==> config.mk <==
export PLATFORM = asap7
export DESIGN_NAME = gpio_bus_arbiter
export DESIGN_NICKNAME = d
export VERILOG_FILES = /design/src/rtl/gpio_arb_pkg.sv /design/src/rtl/rr_arbiter.sv /design/src/rtl/gpio_bus_arbiter.sv
export SDC_FILE = /design/constraint.sdc
export NUM_CORES = 1
export LEC_CHECK = 0
export BUFFER_PORTS_ARGS = -buffer_cell BUFx2_ASAP7_75t_R
export CAP_MARGIN = 30
export CORE_UTILIZATION = 45
export CORNER = TC
export DETAILED_ROUTE_END_ITERATION = 16
export GPL_ROUTABILITY_DRIVEN = 0
export GPL_TIMING_DRIVEN = 0
export HOLD_SLACK_MARGIN = 5.0
export PLACE_DENSITY_LB_ADDON = 0.3
export RECOVER_POWER = 100
export SLEW_MARGIN = 20
export SYNTH_ARGS = -nofsm -noshare
export SYNTH_HDL_FRONTEND = slang
export SYNTH_SLANG_ARGS = --single-unit
export TNS_END_PERCENT = 20
==> constraint.sdc <==
# times in ps, capacitances in fF
create_clock -name clk -period 260 [get_ports clk]
set_clock_uncertainty 15 [all_clocks]
set_input_delay 0 -clock clk [delete_from_list [all_inputs] [get_ports clk]]
set_output_delay 0 -clock clk [all_outputs]
set_load 3 [all_outputs]
==> src/rtl/gpio_arb_pkg.sv <==
// Shared types and constants for the GPIO bus arbiter: FSM encoding, op encoding,
// error read-data pattern and the latched request payload.
package gpio_arb_pkg;

    localparam int unsigned ADDR_W = 32;
    localparam int unsigned DATA_W = 32;

    typedef enum logic [1:0] {
        IDLE  = 2'd0,
        ISSUE = 2'd1,
        RESP  = 2'd2
    } state_e;

    localparam logic OP_READ  = 1'b0;
    localparam logic OP_WRITE = 1'b1;

    localparam logic [DATA_W-1:0] GPIO_ARB_ERR_DATA = 32'hDEAD_BEEF;

    typedef struct packed {
        logic              op;
        logic [ADDR_W-1:0] addr;
        logic [DATA_W-1:0] wdata;
    } gpio_req_t;

endpackage

==> src/rtl/rr_arbiter.sv <==
// Combinational round-robin picker: searches upward from last_grant+1 (mod N)
// and returns the first requester as one-hot and as an index.
module rr_arbiter #(
    parameter int unsigned N = 2
) (
    input  logic [N-1:0]         req,
    input  logic [$clog2(N)-1:0] last_grant,
    output logic [N-1:0]         grant_c,
    output logic [$clog2(N)-1:0] grant_idx_c,
    output logic                 any_req_c
);

    localparam int unsigned IDX_W = $clog2(N);

    logic [IDX_W-1:0] cand;

    always_comb begin
        grant_c     = '0;
        grant_idx_c = '0;
        any_req_c   = 1'b0;
        cand        = '0;
        for (int unsigned i = 1; i <= N; i++) begin
            cand = IDX_W'((32'(last_grant) + i) % N);
            if (!any_req_c && req[cand]) begin
                any_req_c   = 1'b1;
                grant_idx_c = cand;
                grant_c     = N'(1) << cand;
            end
        end
    end

endmodule

==> src/rtl/gpio_bus_arbiter.sv <==
// Round-robin sharing of the single GPIO peripheral port between NUM_MASTERS requesters.
// Optional ISSUE-state timeout with error completion under GPIO_ARB_TIMEOUT_EN.
module gpio_bus_arbiter
    import gpio_arb_pkg::*;
#(
    parameter int unsigned NUM_MASTERS = 2,
    parameter int unsigned TIMEOUT     = 16
) (
    input  logic                          clk,
    input  logic                          reset,
    input  logic [NUM_MASTERS-1:0]        m_read,
    input  logic [NUM_MASTERS-1:0]        m_write,
    input  logic [ADDR_W*NUM_MASTERS-1:0] m_address,
    input  logic [DATA_W*NUM_MASTERS-1:0] m_write_data,
    output logic [DATA_W-1:0]             m_read_data,
    output logic [NUM_MASTERS-1:0]        m_response,
    output logic [NUM_MASTERS-1:0]        m_error,
    output logic                          s_read,
    output logic                          s_write,
    output logic [ADDR_W-1:0]             s_address,
    output logic [DATA_W-1:0]             s_write_data,
    input  logic [DATA_W-1:0]             s_read_data,
    input  logic                          s_response
);

    localparam int unsigned IDX_W = $clog2(NUM_MASTERS);

    if (TIMEOUT < 2 || NUM_MASTERS < 2 || NUM_MASTERS > 8) begin : g_bad_params
        $error("gpio_bus_arbiter: NUM_MASTERS must be 2..8 and TIMEOUT at least 2");
    end

    state_e                   state, state_nxt;
    logic [IDX_W-1:0]         last_grant, last_grant_nxt, arb_idx;
    logic [NUM_MASTERS-1:0]   grant_oh, grant_oh_nxt, arb_grant, req_vec;
    logic                     any_req;
    gpio_req_t                sel_req;
    logic                     s_read_nxt, s_write_nxt;
    logic [ADDR_W-1:0]        s_address_nxt;
    logic [DATA_W-1:0]        s_write_data_nxt, m_read_data_nxt;
    logic [NUM_MASTERS-1:0]   m_response_nxt, m_error_nxt;

`ifdef GPIO_ARB_TIMEOUT_EN
    localparam int unsigned CNT_W = $clog2(TIMEOUT);
    logic [CNT_W-1:0] cnt, cnt_nxt;
`endif

    assign req_vec = m_read | m_write;

    rr_arbiter #(.N(NUM_MASTERS)) u_rr_arbiter (
        .req         (req_vec),
        .last_grant  (last_grant),
        .grant_c     (arb_grant),
        .grant_idx_c (arb_idx),
        .any_req_c   (any_req)
    );

    // Winner's payload; a simultaneous read+write is treated as a write.
    always_comb begin
        sel_req.op    = m_write[arb_idx] ? OP_WRITE : OP_READ;
        sel_req.addr  = m_address[ADDR_W*32'(arb_idx) +: ADDR_W];
        sel_req.wdata = m_write_data[DATA_W*32'(arb_idx) +: DATA_W];
    end

    always_comb begin
        state_nxt        = state;
        last_grant_nxt   = last_grant;
        grant_oh_nxt     = grant_oh;
        s_read_nxt       = 1'b0;
        s_write_nxt      = 1'b0;
        s_address_nxt    = s_address;
        s_write_data_nxt = s_write_data;
        m_read_data_nxt  = m_read_data;
        m_response_nxt   = '0;
        m_error_nxt      = '0;
`ifdef GPIO_ARB_TIMEOUT_EN
        cnt_nxt          = cnt;
`endif
        case (state)
            IDLE: begin
                if (any_req) begin
                    last_grant_nxt   = arb_idx;
                    grant_oh_nxt     = arb_grant;
                    s_read_nxt       = (sel_req.op == OP_READ);
                    s_write_nxt      = (sel_req.op == OP_WRITE);
                    s_address_nxt    = sel_req.addr;
                    s_write_data_nxt = sel_req.wdata;
`ifdef GPIO_ARB_TIMEOUT_EN
                    cnt_nxt          = '0;
`endif
                    state_nxt        = ISSUE;
                end
            end
            ISSUE: begin
                if (s_response) begin
                    m_read_data_nxt = s_write ? '0 : s_read_data;
                    m_response_nxt  = grant_oh;
                    state_nxt       = RESP;
                end
`ifdef GPIO_ARB_TIMEOUT_EN
                else if (cnt == CNT_W'(TIMEOUT - 1)) begin
                    m_read_data_nxt = GPIO_ARB_ERR_DATA;
                    m_response_nxt  = grant_oh;
                    m_error_nxt     = grant_oh;
                    state_nxt       = RESP;
                end else begin
                    s_read_nxt  = s_read;
                    s_write_nxt = s_write;
                    cnt_nxt     = cnt + CNT_W'(1);
                end
`else
                else begin
                    s_read_nxt  = s_read;
                    s_write_nxt = s_write;
                end
`endif
            end
            // Always back through IDLE so the answered master can drop its request.
            RESP:    state_nxt = IDLE;
            default: state_nxt = IDLE;
        endcase
    end

    always_ff @(posedge clk or negedge reset) begin
        if (!reset) begin
            state        <= IDLE;
            last_grant   <= IDX_W'(NUM_MASTERS - 1);
            grant_oh     <= '0;
            s_read       <= 1'b0;
            s_write      <= 1'b0;
            s_address    <= '0;
            s_write_data <= '0;
            m_read_data  <= '0;
            m_response   <= '0;
            m_error      <= '0;
`ifdef GPIO_ARB_TIMEOUT_EN
            cnt          <= '0;
`endif
        end else begin
            state        <= state_nxt;
            last_grant   <= last_grant_nxt;
            grant_oh     <= grant_oh_nxt;
            s_read       <= s_read_nxt;
            s_write      <= s_write_nxt;
            s_address    <= s_address_nxt;
            s_write_data <= s_write_data_nxt;
            m_read_data  <= m_read_data_nxt;
            m_response   <= m_response_nxt;
            m_error      <= m_error_nxt;
`ifdef GPIO_ARB_TIMEOUT_EN
            cnt          <= cnt_nxt;
`endif
        end
    end

endmodule

======== Word-level counts from Yosys, hierarchy flattened ========
Cells that the tools add are included.
W data, S select, Z words.
storage, ports and cells
  register bits ........................... 105
  logic and storage cells ................. 53
  input bits .............................. 167
  output and inout bits ................... 102
cells by class
  add/sub/neg operators ................... 2
  shift operators ......................... 4
  bitwise gates (word level) .............. 2
  muxes and demuxes ....................... 24
  eq/ne operators ......................... 3
  $lt $le $gt $ge ......................... 3
  reduce and logical (&&, ||, !) cells .... 6
operators by type and width
  cell                   count
  $shiftx A64 B7 Y32     2
  $mux W32               1
  $mux W1                14
  $mux W2                6
  $lt A1 B2 Y1 const B   3
  $reduce_and A2 Y1      3
  $ne A2 B2 Y1 const B   2
  $pmux W1 S2            2
  $pmux W2 S2            1
  $shl A1 B1 Y2 const A  2
  $add A1 B1 Y1 const B  2
  $eq A2 B1 Y1 const B   1
  $logic_not A2 Y1       1
  $or A2 B2 Y2           1
  $logic_and A1 B1 Y1    1
  $logic_not A1 Y1       1
  $not A1 Y1             1

======== Longest topological paths before layout ========
Gate-level depths: netlist (run 1).
  depth in word-level cells ............... 13
  mapped depth ............................ 6

======== By module ========
Synthesis (run 1) repeated with hierarchy kept, for this count alone.
unflattened totals
  cell total of the unflattened synthesis .. 606
  area total of the unflattened synthesis .. 81.896 µm²
by module, submodules not included
  module            instances  area each (µm²)  cells each
  gpio_bus_arbiter  1          81.429           601
  rr_arbiter        1          0.467            5

======== Least setup slack after synthesis (run 1) ========
No wires, ideal clock.
  kind .................................... flip-flop to flip-flop
  start point ............................. register state[1]
  end point ............................... register m_read_data[14]
  setup time .............................. 19.2 ps
  period minus slack after synthesis ...... 260.4 ps
  stages on the path, launching flop included .. 7
  path slack .............................. -0.4 ps
  data arrival time ....................... 226.1 ps
  path through ............................ DFFASRHQNx1 > INVx1 > OR3x1 > INVx1 > BUFx2 > AND3x1 > AO21x1
between the ends
  word-level cells in the longest chain between the ends .. 2
ends and longest elaborated chain
  item                                RTL line                 text
  start, declared                     gpio_bus_arbiter.sv:32   state_e state, state_nxt;
  start signal, assigned              gpio_bus_arbiter.sv:139  state <= state_nxt;
  $eq A2 B1 Y1                        gpio_bus_arbiter.sv:78   case (state)
  $reduce_and A2 Y1 (no source line)  n/a
  end signal, assigned                gpio_bus_arbiter.sv:146  m_read_data <= m_read_data_nxt;
  end, declared                       gpio_bus_arbiter.sv:15   output logic [DATA_W-1:0] m_read_data,
No other way between the ends.
A chain may end at the register's enable or synchronous reset.

======== Worst setup path after layout (run 1) ========
  start point ............................. register state[1]
  end point ............................... register m_read_data[5]
The elaborated chain is that of the path after synthesis.

==> summary.md, run 1 <==
| Metric | Value |
|---|---|
| Most instantiated cells after synthesis | `106 x INVx1, 105 x DFFASRHQNx1, 67 x NAND2x1` |
| HPWL Detailed | `1.53 mm` |
| Die Footprint | `229 µm²` |
| Worst Path Class, Setup | `flop to flop` |
| Final Hold Vio Count | `68` |
| WL/cell | `2.02 µm` |
| Setup slack, reg-to-reg | `0.7 ps` |
| Post-Layout Inst Area | `140 µm²` |
| DRC Markers | `0` |
| Clock sinks | `105` |
| FFs w/ async S/R, synth | `100%` |
| IO Pins | `269` |
| First-pass GRT wire length | `3.48 mm` |
| Endpoint type of the worst setup path | `flop` |
| CTS clk-pin slew, worst paths | `33 ps` |
| Overflow after GRT | `0` |
| Ys Warns | `1` |
| Post-layout min period | `259 ps` |
| Tcrit/Tclk final | `99.7%` |
| Worst Max-Slew Pin Slew | `204 ps` |
| RSZ-0062 raised after global routing | `true` |
| Unique masters post-synth | `20` |
| Die Ht | `15.1 µm` |
| Outcome | `complete, but fails checks` |
| Worst r2r path cells | `6` |
| R2r endpoint | `m_read_data[5]` |
| Static leakage | `99.3 nW` |
| PD cells | `21000 nW/µm²` |
| Pre-CTS setup slack | `-26.7 ps` |
| Peak supply drop | `6740 µV` |
| Yosys top cell by area | `DFFASRHQNx1` |
| Final instance count without filler cells | `1464` |
| Register area share after synthesis | `51.3%` |
| CP startpoint | `state[1]` |
| FF+latch count, synth | `105` |
| Longest Clk Path Bufs | `2` |
| Inst Count DP | `998` |
| TritonCTS buffer count | `9` |
| Via count | `8987` |
| Main synth FF type | `DFFASRHQNx1` |
| Layout cell share with drive strength beyond 1 | `57.0%` |
| N_diodes | `0` |
| Max-cap viol count | `0` |
| Worst setup path end | `m_read_data[5]` |
| Yosys top cell area share | `51.3%` |
| Total negative slack | `0 ps` |
| Layout area overhead | `80.2%` |
| Site Rows | `48` |
| CTS H-tree lvls | `3` |
| Relative slew slack | `36.2%` |
| Hold Crit Depth | `5` |
| Net count, final | `1532` |
| Slew Viols, Final | `0` |
| Total placed instance area | `105 µm²` |
| Later-pin clock latency in the skew report | `68 ps` |
| Final worst slack | `0.715 ps` |
| Number of global-route vias before repair | `7242` |
| CTS tree | `built` |
| Vias per cell | `6.14` |
| Clock root cell | `BUFx4` |
| Initial DRC count | `150` |
| Largest cells by area after synthesis | `DFFASRHQNx1 51%, AOI22x1 12%, AOI21x1 9.9%, NAND2x1 7.6%, INVx1 6.0%` |
| Crit path DAT | `293 ps` |
| Largest net degree at the start of global routing | `44` |
| Fmax | `3860 MHz` |
| Post-Syn Instances | `529` |
| Worst Hold Class | `input port to flop` |
| CP Launch Type | `flop` |
| Antenna Nets Post-Route | `0` |
| Chip Width | `15.1 µm` |
| GRT Total Usage | `11.9%` |
| Failing checks | `hold timing` |
| Initial Util | `45.8%` |
| Mapped Area | `77.6 µm²` |
| FF-to-FF Start | `state[1]` |
| Routed wire length | `2.95 mm` |
| Total iterations of the first detailed-routing run | `4` |
| CP Max Fanout | `10` |
| Count leader, synth | `INVx1` |
| Critical Path RT | `294 ps` |
| Core area | `169 µm²` |
| Final Setup Violations | `0` |
| Number of port buffers | `266` |
| Syn_area_per_cell | `0.147 µm²` |
| Final hold slack | `-28.6 ps` |
==> cells by family (layout without fill, tap and decap cells) <==
group                  after synthesis  count (layout)  share of synthesized area (%)
AO/OA/AOI/OAI                      169             169                           26.5
buffers and inverters              145             879                           9.81
flip-flops                         105             105                           51.3
other                                2             107                          0.113
AND/OR/NAND/NOR                    108             108                           12.3
==> power by group <==
group	total (mW)	switching (mW)	internal (mW)
Combinational	1.72	1.02	0.696
Sequential	0.970	0.157	0.813
Clock	0.250	0.163	0.0870
==> per-stage QoR <==
stage / power [mW] / utilization, %
after detailed placement: 2.47 / 62.1
after global routing: 3.03 / 82.6
after CTS: 2.79 / 72.1
final: 2.94 / 82.6
after floorplan: 2.04 / -
after global placement: 2.46 / 61.6
==> layout make-up <==
class | instances | area (µm²)
Fill cell | 635 | 29.5
Clock inverter | 4 | 0.350
Clock buffer | 10 | 1.12
Sequential cell | 105 | 39.8
Buffer | 39 | 3.62
Tap cell | 96 | 2.80
Multi-Input combinational cell | 277 | 30.2
Timing Repair Buffer | 720 | 52.5
Inverter | 106 | 4.68
Tie cell | 107 | 4.68
==> critical path, stage by stage, from the launching register on <==
cell and delay, ps:
DFFASRHQNx1 66, INVx1 14, OR3x2 47, INVx3 19, BUFx3 29, AND3x1 28
AO21x1 20
==> cell usage in the layout (no fill, tap or decap) <==
cell,count
INVx5,1
AOI22x1,64
TIELOx1,2
OAI22x1,1
TIEHIx1,105
OA21x2,1
NAND2x1,67
OR3x2,1
INVx1,104
BUFx3,24
BUFx6f,5
AO21x1,36
OR3x1,1
AOI21x1,66
DFFASRHQNx1,105
INVx4,2
AO32x1,1
OR4x1,1
AND3x1,32
BUFx4,10
BUFx4f,2
NAND3x2,1
BUFx10,1
INVx3,2
AND2x2,1
BUFx2,727
INVx2,1
NOR2x1,3
OR2x2,1
==> registers in the layout, summed over array words and instances (netlist names) <==
| register | flops |
|---|---|
| s_write_data | 32 |
| s_write | 1 |
| s_address | 32 |
| m_read_data | 32 |
| s_read | 1 |
| last_grant | 1 |
| m_response | 2 |
| state | 2 |
| grant_oh | 2 |
==> layer usage <==
layer | track usage (%) | up-vias | part of all wire (%) | wire length (µm)
M5 | 5.84 | 4 | 6.3 | 186
M1 | - | 3278 | - | -
M6 | 0 | 2 | 0.10 | 3
M3 | 23.0 | 873 | 52 | 1550
M7 | 0 | - | 0.068 | 2
M4 | 5.32 | 188 | 13 | 379
M2 | 24.5 | 4642 | 28 | 829
==> what timing repair did <==
| action | 4_1_cts | 5_1_grt |
|---|---|---|
| pin swaps | 1 | 0 |
| hold buffers | 205 | 245 |
| hold endpoints to repair | 206 | 98 |
| endpoints found under the setup margin | 88 | 89 |
| setup buffers | 1 | 1 |
| gates resized for setup | 20 | 16 |
==> worst min path at each step <==
stage	start	slack, ps	end
2_1_floorplan	reset	-42	last_grant
3_3_place_gp	m_address[17]	13	s_address[17]
3_5_place_dp	reset	1	m_read_data[5]
4_1_cts	m_address[53]	-65	s_address[21]
5_1_grt	m_address[30]	-31	s_address[30]
6_report	m_address[28]	-29	s_address[28]
(Power assumes the default switching activity.)
==> inputs of run 2 (changes only) <==
--- a/config.mk
+++ b/config.mk
@@ -6,14 +6,14 @@
 export NUM_CORES = 1
 export LEC_CHECK = 0
 export BUFFER_PORTS_ARGS = -buffer_cell BUFx2_ASAP7_75t_R
-export CAP_MARGIN = 30
+export CAP_MARGIN = 0
 export CORE_UTILIZATION = 45
 export CORNER = TC
 export DETAILED_ROUTE_END_ITERATION = 16
 export GPL_ROUTABILITY_DRIVEN = 0
 export GPL_TIMING_DRIVEN = 0
 export HOLD_SLACK_MARGIN = 5.0
-export PLACE_DENSITY_LB_ADDON = 0.3
+export PLACE_DENSITY = 0.79
 export RECOVER_POWER = 100
 export SLEW_MARGIN = 20
 export SYNTH_ARGS = -nofsm -noshare
==> run 2 against run 1 <==
The flow finishes with violations (hold timing, setup timing). Non-clock buffer count grew 2. Critical path depth unchanged. First-iteration DRC count up 1.3%. Clock power is essentially flat. Sequential cell count is the same. Register-to-register slack worse by 3 ps. Sequential power rose by 0.7%. Fmax fell by 1.3%. Routed wire length up 6.9%. Core utilization increased by 0.15 points. Sequential share of layout area is 0.050 points lower. Critical endpoint is now m_read_data[9].
==> summary.md, run 2 (same netlist as run 1, synthesis figures left out) <==
| Metric | Value |
|---|---|
| Outcome | `complete, but fails checks (unchanged)` |
| Failing checks | `hold timing, setup timing (was hold timing)` |
| Crit path DAT | `301 ps (was 293 ps)` |
| Total placed instance area | `105 µm² (about the same)` |
| Slew Viols, Final | `0 (unchanged)` |
| RSZ-0062 raised after global routing | `true (unchanged)` |
| Clock sinks | `105 (unchanged)` |
| Via count | `9227 (was 8987)` |
| Initial DRC count | `152 (was 150)` |
| M2 Wirelength | `848 µm (was 829 µm)` |
| Die Ht | `15.1 µm (unchanged)` |
| Site Rows | `48 (unchanged)` |
| M4 wire length | `401 µm (was 379 µm)` |
| WL M3 | `1.70 mm (was 1.55 mm)` |
| TritonCTS buffer count | `9 (unchanged)` |
| GR Util M2 | `24.9% (was 24.5%)` |
| PD cells | `21200 nW/µm² (was 21000 nW/µm²)` |
| First-pass GRT wire length | `3.52 mm (was 3.48 mm)` |
| HPWL Detailed | `1.54 mm (was 1.53 mm)` |
| M4 Use GR | `4.54% (was 5.32%)` |
| Core area | `169 µm² (unchanged)` |
| Post-Layout Inst Area | `140 µm² (about the same)` |
| HP Start | `m_address[49] (was m_address[28])` |
| Peak supply drop | `6960 µV (was 6740 µV)` |
| Max-cap viol count | `0 (unchanged)` |
| Total iterations of the first detailed-routing run | `4 (unchanged)` |
| Chip Width | `15.1 µm (unchanged)` |
| CTS H-tree lvls | `3 (unchanged)` |
| Final Setup Violations | `10 (was 0)` |
| Post-layout util | `82.7% (was 82.6%)` |
| WL/cell | `2.15 µm (was 2.02 µm)` |
| Worst Hold Class | `input port to flop (unchanged)` |
| Worst r2r path cells | `6 (unchanged)` |
| CTS tree | `built (unchanged)` |
| CTS clk-pin slew, worst paths | `33 ps (about the same)` |
| Final Hold Vio Count | `66 (was 68)` |
| Commonest non-fill, non-tap cell in the layout | `BUFx2 (unchanged)` |
| Routed wire length | `3.15 mm (was 2.95 mm)` |
| Largest net degree at the start of global routing | `43 (was 44)` |
| Layout cell share with drive strength beyond 1 | `57.1% (was 57.0%)` |
| Net count, final | `1534 (was 1532)` |
| Worst Path Class, Setup | `flop to flop (unchanged)` |
| Final hold slack | `-29.6 ps (was -28.6 ps)` |
| Worst Max-Slew Pin Slew | `206 ps (was 204 ps)` |
| Post-layout min period | `263 ps (was 259 ps)` |
| Static leakage | `99.2 nW (was 99.3 nW)` |
| CP startpoint | `state[1] (unchanged)` |
| Vias per cell | `6.29 (was 6.14)` |
| Layout area overhead | `80.5% (was 80.2%)` |
| Total power | `2.96 mW (was 2.94 mW)` |
| Hold Crit Depth | `5 (unchanged)` |
| Endpoint type of the worst setup path | `flop (unchanged)` |
| Antenna Nets Post-Route | `0 (unchanged)` |
| Number of global-route vias before repair | `7293 (was 7242)` |
| Longest Clk Path Bufs | `2 (unchanged)` |
| Relative slew slack | `35.7% (was 36.2%)` |
| Clock root cell | `BUFx4 (unchanged)` |
| Largest registers | `m_read_data (32), s_address (32), s_write_data (32) (unchanged)` |
| Initial Util | `45.8% (unchanged)` |
| DRC Markers | `0 (unchanged)` |
| Overflow after GRT | `0 (unchanged)` |
| M3 usage in global routing | `23.6% (was 23.0%)` |
| Later-pin clock latency in the skew report | `69 ps (was 68 ps)` |
| Layer with the highest usage | `M2 (unchanged)` |
| Fmax | `3810 MHz (was 3860 MHz)` |
| Final worst slack | `-2.77 ps (was 0.715 ps)` |
| GRT Total Usage | `12.0% (was 11.9%)` |
| N_diodes | `0 (unchanged)` |
| Number of port buffers | `266 (unchanged)` |
| IO Pins | `269 (unchanged)` |
| Critical Path RT | `298 ps (was 294 ps)` |
| CP Max Fanout | `10 (unchanged)` |
| FF-to-FF Start | `state[1] (unchanged)` |
| Die Footprint | `229 µm² (unchanged)` |
| Tcrit/Tclk final | `101% (was 99.7%)` |
| CP Launch Type | `flop (unchanged)` |
| Commonest cells after routing, fill and taps aside | `730 x BUFx2, 105 x DFFASRHQNx1, 105 x TIEHIx1, 104 x INVx1, 67 x NAND2x1 (was 727 x BUFx2, 105 x DFFASRHQNx1, 105 x TIEHIx1, 104 x INVx1, 67 x NAND2x1)` |
-- run 2: path summary, 6_finish.rpt --
kind	to	slack, ps
max reg2reg	m_read_data[9]	-3
max	m_read_data[9]	-3
min in group asynchronous	m_read_data[7]	9
min reg2reg	s_write_data[8]	41
min	s_address[17]	-30
max in group asynchronous	last_grant	29
-- run 2: per-stage QoR --
step                      cells  TNS, ps  setup slack [ps]  hold WS [ps]
after global routing       1467    -45.7             -6.11         -32.2
after floorplan             634        0              1.47         -41.7
after CTS                  1219     -129             -5.11         -65.6
final                      1467    -17.0             -2.77         -29.6
after detailed placement    998    -1358             -24.1        -0.872
after global placement      996    -1379             -26.5          13.3
-- run 2: layout make-up --
cell class	instances	area, µm²
plain buffers	39	3.54
clock buffers	9	0.919
clock inverters	6	0.729
fillers	588	29.3
inverters	106	4.68
multi-input cells	277	30.2
flip-flops and latches	105	39.8
well taps	96	2.80
tie cells	107	4.68
repair buffers	722	52.7
-- run 2: power by group --
group	internal [mW]	switching [mW]	leakage, nW	total [mW]
Combinational	0.692	1.05	78.8	1.74
Sequential	0.813	0.164	18.6	0.977
Clock	0.0749	0.175	1.68	0.250
-- run 2: timing repair --
item	4_1_cts	5_1_grt
pin swaps	1	1
resized for setup	19	14
setup buffers	1	1
hold buffers	205	247
setup endpoints to repair	88	96
hold endpoints to repair	206	98
cloned	0	0
-- run 2: layer usage --
layer | up-vias | part of all wire, %
M1 | 3283 | -
M2 | 4760 | 27
M3 | 980 | 54
M4 | 204 | 13
M5 | 0 | 6.5
M6 | 0 | 0
M7 | - | 0
-- run 2: worst max-delay path, stage by stage (launching register included) --
cell	delay (ps)
DFFASRHQNx1	65
INVx1	15
OR3x2	48
INVx3	22
BUFx3	31
AND3x1	28
AO21x1	20
==> inputs of run 3 (changes only) <==
--- a/config.mk
+++ b/config.mk
@@ -7,13 +7,13 @@
 export LEC_CHECK = 0
 export BUFFER_PORTS_ARGS = -buffer_cell BUFx2_ASAP7_75t_R
 export CAP_MARGIN = 0
-export CORE_UTILIZATION = 45
+export CORE_UTILIZATION = 49
 export CORNER = TC
 export DETAILED_ROUTE_END_ITERATION = 16
 export GPL_ROUTABILITY_DRIVEN = 0
 export GPL_TIMING_DRIVEN = 0
 export HOLD_SLACK_MARGIN = 5.0
-export PLACE_DENSITY = 0.79
+export PLACE_DENSITY = 0.82
 export RECOVER_POWER = 100
 export SLEW_MARGIN = 20
 export SYNTH_ARGS = -nofsm -noshare
==> constraint.sdc (replaced) <==
# times in ps, capacitances in fF
create_clock -name clk -period 265 [get_ports clk]
set_clock_uncertainty 15 [all_clocks]
set_input_delay 0 -clock clk [delete_from_list [all_inputs] [get_ports clk]]
set_output_delay 0 -clock clk [all_outputs]
set_load 3 [all_outputs]
==> run 3 against run 2 <==
The flow still finishes with violations (hold timing, setup timing). Critical path type unchanged. Largest cell class unchanged. Sequential cell count stayed put. Design area down 0.10%. Global-route usage increased by 1.2 points. Via count increased by 2.6%. Die area down 7.1%. Worst setup slack lost 1.8 ps. Largest power group unchanged.
==> summary.md, run 3 (same netlist as run 1, synthesis figures left out) <==
| Metric | Value |
|---|---|
| RSZ-0062 raised after global routing | `true (unchanged)` |
| HPWL Detailed | `1.52 mm (was 1.54 mm)` |
| First-pass GRT wire length | `3.59 mm (was 3.52 mm)` |
| Initial DRC count | `249 (was 152)` |
| HP Start | `m_address[56] (was m_address[49])` |
| CTS H-tree lvls | `3 (unchanged)` |
| Via count | `9468 (was 9227)` |
| Layer with the highest usage | `M2 (unchanged)` |
| Fillers | `464 (was 588)` |
| Critical Path RT | `301 ps (was 298 ps)` |
| Net count, final | `1532 (was 1534)` |
| Antenna Nets Post-Route | `0 (unchanged)` |
| Final worst slack | `-4.54 ps (was -2.77 ps)` |
| Final Setup Violations | `8 (was 10)` |
| Worst Max-Slew Pin Slew | `211 ps (was 206 ps)` |
| End of the worst hold path | `s_address[24] (was s_address[17])` |
| Register area | `39.8 µm² (unchanged)` |
| Routed wire length | `3.25 mm (was 3.15 mm)` |
| Later-pin clock latency in the skew report | `70 ps (was 69 ps)` |
| GR Util M2 | `26.6% (was 24.9%)` |
| CTS clk-pin slew, worst paths | `34 ps (was 33 ps)` |
| TritonCTS buffer count | `9 (unchanged)` |
| Max-cap viol count | `0 (unchanged)` |
| Final Hold Vio Count | `70 (was 66)` |
| IO Pins | `269 (unchanged)` |
| CTS tree | `built (unchanged)` |
| Largest registers | `m_read_data (32), s_address (32), s_write_data (32) (unchanged)` |
| Largest net degree at the start of global routing | `45 (was 43)` |
| Area of the multi-input gates | `30.2 µm² (unchanged)` |
| GRT Total Usage | `13.2% (was 12.0%)` |
| Fmax | `3710 MHz (was 3810 MHz)` |
| Tcrit/Tclk final | `102% (was 101%)` |
| Post-layout min period | `270 ps (was 263 ps)` |
| Worst Path Class, Setup | `flop to flop (unchanged)` |
| Chip Width | `14.6 µm (was 15.1 µm)` |
| Static leakage | `99.6 nW (was 99.2 nW)` |
| CP Max Fanout | `10 (unchanged)` |
| Relative slew slack | `34.0% (was 35.7%)` |
| Overflow after GRT | `0 (unchanged)` |
| N_diodes | `0 (unchanged)` |
| Commonest non-fill, non-tap cell in the layout | `BUFx2 (unchanged)` |
| Layout area overhead | `80.4% (was 80.5%)` |
| Final hold slack | `-29.1 ps (was -29.6 ps)` |
| Site Rows | `46 (was 48)` |
| Die Ht | `14.6 µm (was 15.1 µm)` |
| R2r endpoint | `m_read_data[21] (was m_read_data[9])` |
| Crit path DAT | `305 ps (was 301 ps)` |
| Die Footprint | `213 µm² (was 229 µm²)` |
| Endpoint type of the worst setup path | `flop (unchanged)` |
| Number of port buffers | `266 (unchanged)` |
| Longest Clk Path Bufs | `2 (unchanged)` |
| Clock sinks | `105 (unchanged)` |
| Slew Viols, Final | `0 (unchanged)` |
| CP Launch Type | `flop (unchanged)` |
| DRC Markers | `0 (unchanged)` |
| Total power | `2.97 mW (was 2.96 mW)` |
| Worst r2r path cells | `6 (unchanged)` |
| Total iterations of the first detailed-routing run | `4 (unchanged)` |
| Number of global-route vias before repair | `7261 (was 7293)` |
| Core area | `156 µm² (was 169 µm²)` |
| WL/cell | `2.23 µm (was 2.15 µm)` |
| Clock root cell | `BUFx4 (unchanged)` |
| Hold Crit Depth | `5 (unchanged)` |
| Post-layout util | `89.9% (was 82.7%)` |
| M4 Use GR | `6.81% (was 4.54%)` |
| Vias per cell | `6.48 (was 6.29)` |
| M3 usage in global routing | `26.4% (was 23.6%)` |
| Peak supply drop | `7530 µV (was 6960 µV)` |
| Worst Hold Class | `input port to flop (unchanged)` |
| Layout cell share with drive strength beyond 1 | `57.1% (about the same)` |
| Outcome | `complete, but fails checks (unchanged)` |
| Setup slack, reg-to-reg | `-5 ps (was -3 ps)` |
| PD cells | `21200 nW/µm² (about the same)` |
| Commonest cells after routing, fill and taps aside | `732 x BUFx2, 105 x DFFASRHQNx1, 105 x TIEHIx1, 104 x INVx1, 67 x NAND2x1 (was 730 x BUFx2, 105 x DFFASRHQNx1, 105 x TIEHIx1, 104 x INVx1, 67 x NAND2x1)` |
| Failing checks | `hold timing, setup timing (unchanged)` |
| Initial Util | `49.9% (was 45.8%)` |
| FF-to-FF Start | `state[1] (unchanged)` |
## run 3: cell count changes in the layout (fill, tap and decap cells not counted)
| cell | previous run | this run |
|---|---|---|
| BUFx2 | 730 | 732 |
| BUFx3 | 21 | 19 |
| BUFx4f | 8 | 6 |
| BUFx8 | 0 | 2 |
| INVx3 | 3 | 1 |
| INVx4 | 3 | 1 |
| INVx5 | 0 | 2 |
| BUFx10 | 0 | 1 |
| CKINVDCx5p33 | 1 | 0 |
| INVx6 | 0 | 1 |
## run 3: critical path: stages (launching register included)
cell and delay (ps):
DFFASRHQNx1 66, INVx1 14, OR3x2 48, INVx3 20, BUFx2 35, AND3x1 31, AO21x1 19
## run 3: final cells by class
type | instances | area share [%]
Timing Repair Buffer | 720 | 37.6
Multi-Input combinational cell | 277 | 21.6
Tie cell | 107 | 3.34
Buffer | 39 | 2.45
Tap cell | 92 | 1.92
Clock inverter | 4 | 0.292
Sequential cell | 105 | 28.4
Clock buffer | 12 | 1.05
Inverter | 106 | 3.34
## run 3: worst max path at each step
stage | end | depth (start not counted) | slack, ps | start
floorplan | m_read_data[14] | 6 | 5 | state[1]
global placement | last_grant | 1 | -20 | reset
detailed placement | s_address[3] | 6 | -20 | last_grant
CTS | m_read_data[28] | 5 | -0.05 | state[0]
global route | m_read_data[21] | 6 | -10 | state[1]
finish | m_read_data[21] | 6 | -5 | state[1]
## run 3: power by group
group | switching (mW) | total (mW) | internal, mW
combinational | 1.04 | 1.72 | 0.685
clock | 0.172 | 0.285 | 0.112
sequential | 0.166 | 0.964 | 0.797
total | 1.38 | 2.97 | 1.59
## run 3: stage by stage
stage	area [µm²]	hold WS [ps]	worst slack [ps]	cells	setup TNS, ps
after CTS	122	-64.6	-0.0473	1215	-0.0473
after global routing	140	-31.4	-9.54	1462	-206
after global placement	104	13.2	-20.0	992	-1159
after floorplan	82.2	-41.7	4.65	634	0
after detailed placement	105	-1.44	-20.1	994	-1181
final	140	-29.1	-4.54	1462	-16.2
## run 3: repair_timing
| item | 4_1_cts | 5_1_grt |
|---|---|---|
| endpoints found under the hold margin | 207 | 96 |
| gates resized for setup | 15 | 14 |
| hold buffers | 204 | 246 |
| pin swaps | 1 | 0 |
| setup endpoints to repair | 78 | 84 |
| setup buffers | 1 | 1 |
## run 3: per-layer routing
layer  part of all wire (%)  wire (µm)  vias up
M1                        -          -     3280
M2                       26        832     4786
M7                    0.092          3        -
M6                     0.12          4        4
M3                       52       1680     1154
M4                       15        502      238
M5                      7.0        227        6
